File: src/rtl/pipe_ctrl_pkg.sv
// Shared pipeline-control types and constants for the RV32I core.
// Latency: n/a (declarations only).
// Backpressure: n/a.
package pipe_ctrl_pkg;

    // Hazard controller memory-handshake state.
    typedef enum logic {
        RUN      = 1'b0,
        MEM_WAIT = 1'b1
    } ctrl_state_t;

    // x0 is hardwired to zero, so it never carries a dependency.
    localparam logic [4:0] REG_X0 = 5'd0;

    // Major opcodes shared with the decoder.
    localparam logic [6:0] OPC_LOAD   = 7'b0000011;
    localparam logic [6:0] OPC_STORE  = 7'b0100011;
    localparam logic [6:0] OPC_BRANCH = 7'b1100011;
    localparam logic [6:0] OPC_JAL    = 7'b1101111;
    localparam logic [6:0] OPC_JALR   = 7'b1100111;
    localparam logic [6:0] OPC_OP     = 7'b0110011;
    localparam logic [6:0] OPC_OP_IMM = 7'b0010011;
    localparam logic [6:0] OPC_LUI    = 7'b0110111;
    localparam logic [6:0] OPC_AUIPC  = 7'b0010111;

endpackage

File: src/rtl/pipe_hazard_cmp.sv
// Load-use comparator: ID source registers against the load sitting in EX.
// Latency: purely combinational.
// Backpressure: none; the caller decides what to stall.
module pipe_hazard_cmp
    import pipe_ctrl_pkg::*;
(
    input  logic [4:0] id_rs1,
    input  logic [4:0] id_rs2,
    input  logic       id_use_rs1,
    input  logic       id_use_rs2,
    input  logic [4:0] ex_rd,
    input  logic       ex_memread,
    output logic       load_use
);

    logic hit_rs1;
    logic hit_rs2;

    // A load into x0 produces nothing to wait for.
    always_comb begin
        hit_rs1  = id_use_rs1 && (id_rs1 == ex_rd);
        hit_rs2  = id_use_rs2 && (id_rs2 == ex_rd);
        load_use = ex_memread && (ex_rd != REG_X0) && (hit_rs1 || hit_rs2);
    end

endmodule

File: src/rtl/pipe_hazard_ctrl.sv
// Pipeline control: load-use stall, EX redirect flush, data-memory freeze with timeout.
// Latency: Mealy outputs, same cycle; load-use costs 1 bubble, N-cycle memory freezes N-1 cycles.
// Backpressure: dmem_ready low freezes the back end; optional perf counters under PIPE_HAZARD_CTRL_PERF_EN.
module pipe_hazard_ctrl
    import pipe_ctrl_pkg::*;
#(
    parameter int MEM_TIMEOUT = 64,
    parameter int CNT_W       = 32
) (
    input  logic             clk,
    input  logic             rst_n,
    input  logic             id_valid,
    input  logic [4:0]       id_rs1,
    input  logic [4:0]       id_rs2,
    input  logic             id_use_rs1,
    input  logic             id_use_rs2,
    input  logic [4:0]       id_rd,
    input  logic             id_regwrite,
    input  logic             id_memread,
    input  logic             id_memwrite,
    input  logic             ex_redirect,
    input  logic             dmem_ready,
    output logic             pc_write,
    output logic             ifid_write,
    output logic             ifid_flush,
    output logic             idex_flush,
    output logic             pipe_hold,
    output logic             dmem_req,
    output logic             mem_err,
    output logic [CNT_W-1:0] stall_cycles,
    output logic [CNT_W-1:0] flush_count
);

    localparam int WCNT_W = (MEM_TIMEOUT > 1) ? $clog2(MEM_TIMEOUT) : 1;
    localparam logic [WCNT_W-1:0] WCNT_LAST = WCNT_W'(MEM_TIMEOUT - 1);

    ctrl_state_t       state, state_nxt;
    logic [WCNT_W-1:0] wait_cnt, wait_inc;
    logic [4:0]        ex_rd;
    logic              ex_regwrite, ex_memread, ex_mem;
    logic              mem_acc;
    logic              load_use;
    logic              mem_stall;
    logic              timeout;

    pipe_hazard_cmp u_cmp (
        .id_rs1     (id_rs1),
        .id_rs2     (id_rs2),
        .id_use_rs1 (id_use_rs1),
        .id_use_rs2 (id_use_rs2),
        .ex_rd      (ex_rd),
        .ex_memread (ex_memread),
        .load_use   (load_use)
    );

    // Next state and control outputs; memory freeze beats redirect beats load-use.
    always_comb begin
        state_nxt  = state;
        pc_write   = 1'b1;
        ifid_write = 1'b1;
        ifid_flush = 1'b0;
        idex_flush = 1'b0;
        pipe_hold  = 1'b0;
        dmem_req   = mem_acc;
        wait_inc   = (wait_cnt == WCNT_LAST) ? wait_cnt : wait_cnt + WCNT_W'(1);
        timeout    = 1'b0;
        mem_stall  = mem_acc && !dmem_ready;

        case (state)
            RUN: begin
                if (mem_stall) begin
                    state_nxt = MEM_WAIT;
                end
            end
            MEM_WAIT: begin
                dmem_req  = 1'b1;
                mem_stall = !dmem_ready;
                if (dmem_ready) begin
                    state_nxt = RUN;
                end else if (wait_inc == WCNT_LAST) begin
                    // Give up on the access; the freeze still covers this cycle.
                    timeout   = 1'b1;
                    state_nxt = RUN;
                end
            end
            default: state_nxt = RUN;
        endcase

        if (mem_stall) begin
            pipe_hold  = 1'b1;
            pc_write   = 1'b0;
            ifid_write = 1'b0;
        end else if (ex_redirect) begin
            ifid_flush = 1'b1;
            idex_flush = 1'b1;
        end else if (load_use) begin
            pc_write   = 1'b0;
            ifid_write = 1'b0;
            idex_flush = 1'b1;
        end
    end

    // FSM state, wait counter and sticky timeout flag.
    always_ff @(posedge clk or negedge rst_n) begin
        if (!rst_n) begin
            state    <= RUN;
            wait_cnt <= '0;
            mem_err  <= 1'b0;
        end else begin
            state <= state_nxt;
            if (state == RUN) begin
                wait_cnt <= '0;
            end else begin
                wait_cnt <= wait_inc;
            end
            if (timeout) begin
                mem_err <= 1'b1;
            end
        end
    end

    // Shadow copies of the ID/EX and EX/MEM control fields; frozen while held.
    always_ff @(posedge clk or negedge rst_n) begin
        if (!rst_n) begin
            ex_rd       <= '0;
            ex_regwrite <= 1'b0;
            ex_memread  <= 1'b0;
            ex_mem      <= 1'b0;
            mem_acc     <= 1'b0;
        end else if (timeout) begin
            mem_acc <= 1'b0;
        end else if (!pipe_hold) begin
            mem_acc <= ex_mem;
            if (idex_flush) begin
                ex_rd       <= '0;
                ex_regwrite <= 1'b0;
                ex_memread  <= 1'b0;
                ex_mem      <= 1'b0;
            end else begin
                ex_rd       <= id_valid ? id_rd : 5'd0;
                ex_regwrite <= id_valid && id_regwrite;
                ex_memread  <= id_valid && id_memread;
                ex_mem      <= id_valid && (id_memread || id_memwrite);
            end
        end
    end

`ifdef PIPE_HAZARD_CTRL_PERF_EN
    // Free-running performance counters, wrapping at 2^CNT_W.
    always_ff @(posedge clk or negedge rst_n) begin
        if (!rst_n) begin
            stall_cycles <= '0;
            flush_count  <= '0;
        end else begin
            if (!pc_write) begin
                stall_cycles <= stall_cycles + CNT_W'(1);
            end
            if (ifid_flush) begin
                flush_count <= flush_count + CNT_W'(1);
            end
        end
    end
`else
    assign stall_cycles = '0;
    assign flush_count  = '0;
`endif

endmodule

File: config.mk
export PLATFORM = ihp-sg13g2
export DESIGN_NAME = pipe_hazard_ctrl
export DESIGN_NICKNAME = d
export VERILOG_FILES = /design/src/rtl/pipe_ctrl_pkg.sv /design/src/rtl/pipe_hazard_cmp.sv /design/src/rtl/pipe_hazard_ctrl.sv
export SDC_FILE = /design/constraint.sdc
export NUM_CORES = 1
export LEC_CHECK = 0
export BUFFER_PORTS_ARGS = -buffer_cell sg13g2_buf_2
export CORE_MARGIN = 30
export CORE_UTILIZATION = 42
export DETAILED_ROUTE_END_ITERATION = 10
export HOLD_SLACK_MARGIN = 0.06
export PLACE_DENSITY = 0.81
export RECOVER_POWER = 50
export SKIP_LAST_GASP = 1
export SLEW_MARGIN = 30
export SYNTH_ARGS = -nofsm -noshare
export SYNTH_HDL_FRONTEND = slang
export SYNTH_SLANG_ARGS = --single-unit
File: constraint.sdc
create_clock -name clk -period 1.23 [get_ports clk]
set_input_delay 0.1845 -clock clk [delete_from_list [all_inputs] [get_ports clk]]
set_output_delay 0.1845 -clock clk [all_outputs]
set_load 0.01 [all_outputs]
======== Yosys cells after proc, flatten, opt, wreduce, memory -nomap -nowiden ========
Cells that the tools add are included.
storage, ports and cells
  register bits after elaboration ......... 16
  input port bits ......................... 25
  output and inout bits ................... 71
  logic and storage cells ................. 54
operators by class
  add/subtract/negate cells ............... 1
  eq/ne operators ......................... 5
  muxes and demuxes ....................... 26
  bitwise gates (word level) .............. 3
  reduce and logical (&&, ||, !) cells .... 12
operators by type and width
  cell                                                                      count
  1-bit two-way mux                                                         21
  6-bit equality test (second input constant)                               2
  6-bit two-way mux                                                         2
  5-bit equality test                                                       2
  5-bit two-way mux                                                         2
  1-bit logical AND                                                         7
  6-bit by 1-bit adder with 6-bit output (second input constant)            1
  5-bit nonzero test                                                        1
  1-bit NOT                                                                 3
  1-bit logical OR                                                          2
  2-bit by 1-bit inequality test with 1-bit output (second input constant)  1
  1-bit one-hot mux with 2 select lines                                     1
  2-bit AND reduction                                                       1
  1-bit logical NOT                                                         1

======== Logic depth before layout (Yosys ltp) ========
  depth in word-level cells ............... 8
  depth in mapped cells ................... 6
  gate-level depth less buffers ........... 5

======== Cells and area by module ========
A second synthesis with hierarchy kept.
second synthesis, totals
  cells, all modules ...................... 157
  area total of the unflattened synthesis .. 2041.2 µm²
modules (own cells, without submodules)
  module            instances  cells an instance  area an instance (µm²)  sequential area each (µm²)
  pipe_hazard_ctrl  1          140                1799.9                  783.8
  pipe_hazard_cmp   1          17                 241.3                   0.0

======== Least setup slack after synthesis ========
Ideal clock, no wire load.
  kind .................................... register to output
  start ................................... reg ex_rd[1]
  end ..................................... out pc_write
  arrival ................................. 0.936 ns
  required time ........................... 1.046 ns
  slack ................................... 0.109 ns
  stages on the path, launching flop included .. 7
  buffers on the path ..................... 1
  cell sequence ........................... dfrbpq_1 xor2_1 nor4_2 a22oi_1 nor2_2 a21oi_1 buf_1
between the ends
  longest elaborated chain between the ends .. 7
  elaborated cells between the ends (all ways) .. 11
  classes of those cells .................. 2 x eq/ne; 3 x mux; 6 x reduce/logical
ends and longest elaborated chain
  what                                           line                                          text
  start: declaration                             pipe_hazard_ctrl.sv:39                        logic [4:0] ex_rd;
  start signal: assignment                       pipe_hazard_ctrl.sv:140                       ex_rd <= id_valid ? id_rd : 5'd0;
  5-bit equality test, on equally long branches  pipe_hazard_cmp.sv:21, pipe_hazard_cmp.sv:22
  1-bit logical AND, on equally long branches    pipe_hazard_cmp.sv:21, pipe_hazard_cmp.sv:22
  1-bit logical OR                               pipe_hazard_cmp.sv:23                         load_use = ex_memread && (ex_rd != REG_X0) && (hit_rs1 || hit_rs2);
  1-bit logical AND *                            pipe_hazard_cmp.sv:23
  1-bit two-way mux * (3 in series)              n/a
  end: declaration                               pipe_hazard_ctrl.sv:23                        output logic pc_write,
Mark *: on every way between the ends. The rest lies on a longest branch, timed or not.

======== Worst setup path in the final report ========
  start ................................... reg ex_rd[1]
  end ..................................... out pc_write
between the ends
  longest elaborated chain between the ends .. 7
  elaborated cells between the ends (all ways) .. 11
  classes of those cells .................. 2 x eq/ne; 3 x mux; 6 x reduce/logical
ends and longest elaborated chain
  what                                           line                                          text
  5-bit equality test, on equally long branches  pipe_hazard_cmp.sv:21, pipe_hazard_cmp.sv:22
  1-bit logical AND, on equally long branches    pipe_hazard_cmp.sv:21, pipe_hazard_cmp.sv:22
  1-bit logical OR                               pipe_hazard_cmp.sv:23
  1-bit logical AND *                            pipe_hazard_cmp.sv:23
  1-bit two-way mux *                            pipe_hazard_ctrl.sv:96                        end else if (load_use) begin
  1-bit two-way mux *                            pipe_hazard_ctrl.sv:93                        end else if (ex_redirect) begin
  1-bit two-way mux *                            pipe_hazard_ctrl.sv:89                        if (mem_stall) begin
Marks and branches as above.

==> impl_metrics.csv <==
group,metric,value,unit
placement,dpl.cell_count,195,
floorplanning,die_w,129.8,um
placement,io_buffers,30,
setup_path,required,1050,ps
synth,synth_top_area_share,38.30,%
clock_network,cts_tree,"done",
synth,syn-instance-count,161,
setup_path,crit_chain,"xor2_1 > nor4_2 > a22oi_1 > buf_1 > nor2_2 > a21oi_2 > buf_2",
synth,synth.most_common_cell,"buf_1",
floorplanning,dieHeight,129.8,um
setup_path,r2r-start,"ex_rd[1]$_DFFE_PN0P_",
sta,worst_slack,-38.20,ps
route,drt_iter0_markers,40,
sta,post-route-period-util,103.1,%
setup_path,cp-end-kind,"primary output",
grt,grt_start_max_net_pins,9,
setup_path,slowest_delay,210,ps
route,post_drt_wl_per_cell,27.21,um
final_layout,final_util,51.70,%
synth,ys.flop_type,"dfrbpq_1",
placement,dp_slack,86.42,ps
clock_network,cts-root-buf,"buf_2",
sta,slew_headroom,91.37,%
setup_path,cp_slowest_cell,"dfrbpq_2",
sta,drv_slew,0,
final_layout,syn_to_final_growth,18.79,%
synth,ys_top_cells_by_count,"buf_1 (65), dfrbpq_1 (16), o21ai_1 (12), nand2_1 (10), nand3_1 (10)",
outcome,outcome,"finished, violations left",
clock_network,postCtsHoldBufs,0,
grt,gr-total-overflow,0,
clock_network,cts_buffers,5,
synth,synthesis.area,0.002047,sq mm
setup_path,reg2regPathDepth,7,
outcome,violations,"negative setup slack",
route,postRouteAntennaNets,0,
synth,ys_seq_area_share,38.30,%
route,dr_total_vias,840,
sta,period_minus_slack,1268,ps
route,routed_wl,5.551,mm
sta,drv_fanout,0,
floorplanning,tapCellCount,0,
grt,grt_pass1_wl,7.567,mm
worst_hold_path,hp-class,"input pin to async pin",
setup_path,critPathMaxFanout,4,
route,drt-pass1-iter-count,4,
sta,clock_skew,4.179,ps
synth,synth.avg_cell_area,12.71,sq um
grt,grt_pass1_vias,959,
synth,yosys_register_bits,16,
synth,yosysUniqueCellTypes,24,
setup_path,worstPathArrival,1080,ps
setup_path,r2r-end,"ex_rd[0]$_DFFE_PN0P_",
placement,placed_area,0.002346,sq mm
job,maxCapViolations,0,
final_layout,fill_cells,279,
power_and_ir_drop,ir_worst_vdd,0.002222,V
synth,synth_top_area_cell,"dfrbpq_1",
floorplanning,die_area,0.01685,sq mm
placement,dp_hpwl,4.958,mm
placement,place_congestion,0.5764,
sta,final-setup-viol-count,3,
power_and_ir_drop,p_leak,0.1504,uW
clock_network,clk_pin_slew_worst_paths,50,ps
clock_network,clk-insertion-delay-late,180,ps
grt,antenna_found_initial,0,
floorplanning,core-area,0.004703,sq mm
final_layout,antenna_cells,0,
setup_path,cp-endpoint,"pc_write",
setup_path,r2r_setup_slack,120,ps
route,route.detailed.drc,0,
sta,worstMarginPinSlew,216.3,ps
setup_path,startpoint,"ex_rd[1]$_DFFE_PN0P_",
floorplanning,initial_core_util,43.52,%
sta,fmax,788.5,MHz
final_layout,final_cells,204,
synth,synth_warnings,1,
setup_path,start_kind,"flip-flop",
sta,rsz0062_at_grt,"yes",
power_and_ir_drop,power_density,472.6,mW/mm^2
synth,synth.area.top_cells,"dfrbpq_1 (38%), buf_1 (23%), xor2_1 (5.7%)",
final_layout,fin_nets,231,
grt,grt_use_total,4.320,%
sta,hold_viol,0,
clock_network,cts.htree.levels,2,
floorplanning,rows,18,
clock_network,clockBufferDepth,2,
route,vias_per_cell,4.118,
final_layout,drive_gt1_share,22.06,%
setup_path,worstSetupPathType,"flip-flop to primary output",
final_layout,final_cell_area,0.002431,sq mm
floorplanning,ios,96,
clock_network,clock-sinks,16,
per-layer routing:
metal,vias to the layer above,wire length (um),global-route usage [%]
Metal5,-,0,0
Metal4,0,13,0
Metal3,2,2307,6.505
Metal2,347,3231,11.32
Metal1,491,-,-
worst max-delay path: cells and delay by family, from the launching register on:
family / cells / cell delay (ps)
flops: 1 / 210
buf+inv: 2 / 200
compound gates: 2 / 180
simple gates: 2 / 210
xor+xnor: 1 / 110
cells in the final DEF (no fill, tap or decap), drive strengths merged, types with 3 or more instances in the layout:
master	synthesis	layout
or2	3	3
dfrbpq	16	16
nand2	10	10
and2	5	5
nor2	3	3
buf	66	46
o21ai	12	12
inv	4	4
nor2b	6	6
nand3	10	10
tielo	1	64
a21oi	6	6
xor2	8	8
power by group:
| group | switching (uW) | internal (uW) | total, uW |
|---|---|---|---|
| clock network | 104 | 80.2 | 185 |
| logic | 127 | 80.6 | 208 |
| registers | 14.1 | 742 | 756 |
| total | 246 | 903 | 1150 |
layout make-up:
| class | instances | area [sq um] | area share (%) |
|---|---|---|---|
| clock buffer | 5 | 45.36 | 1.866 |
| tie | 64 | 464.5 | 19.10 |
| multi-input combinational | 74 | 758.4 | 31.19 |
| timing repair buffer | 41 | 348.4 | 14.33 |
| sequential | 16 | 792.9 | 32.61 |
| inverter | 4 | 21.77 | 0.8955 |
worst min path at each step:
stage | start | to | slack (ps) | depth (start not counted)
after CTS | rst_n | ex_rd[1]$_DFFE_PN0P_ | 170 | 1
after detailed placement | ex_mem$_DFFE_PN0P_ | ex_mem$_DFFE_PN0P_ | 280 | 2
after global placement | ex_mem$_DFFE_PN0P_ | ex_mem$_DFFE_PN0P_ | 270 | 2
after floorplan | ex_mem$_DFFE_PN0P_ | ex_mem$_DFFE_PN0P_ | 260 | 2
final | rst_n | ex_rd[1]$_DFFE_PN0P_ | 190 | 1
after global routing | id_rd[4] | ex_rd[4]$_DFFE_PN0P_ | 180 | 3
what timing repair did:
action                     4_1_cts  5_1_grt
setup buffers                    2        2
setup endpoints to repair        3        3
pin swaps                        4        3
gates resized for setup          5        1
hold endpoints to repair         0        0
cells by family (layout without fill, tap and decap cells):
group / count (synthesis) / after routing / synth area share, %
flip-flops: 16 / 16 / 38.30
AND/OR/NAND/NOR: 45 / 45 / 21.19
buffers and inverters: 70 / 50 / 24.56
XOR/XNOR: 10 / 10 / 7.092
AO/OA/AOI/OAI: 19 / 19 / 8.509
other: 1 / 64 / 0.3546
state kept, by name (all words and copies together), names as in the netlist:
name / count
state: 1
mem_err: 1
ex_rd: 5
ex_mem: 1
ex_memread: 1
wait_cnt: 6
mem_acc: 1
per-stage QoR:
step                hold slack, ps  total power [uW]  TNS, ps
floorplan                    260.5             921.4        0
global placement             272.0             950.3        0
detailed placement           277.9             953.2        0
CTS                          172.0              1138   -59.13
global route                 180.3              1198   -390.2
finish                       192.7              1149   -87.58
(Power assumes the default switching activity.)
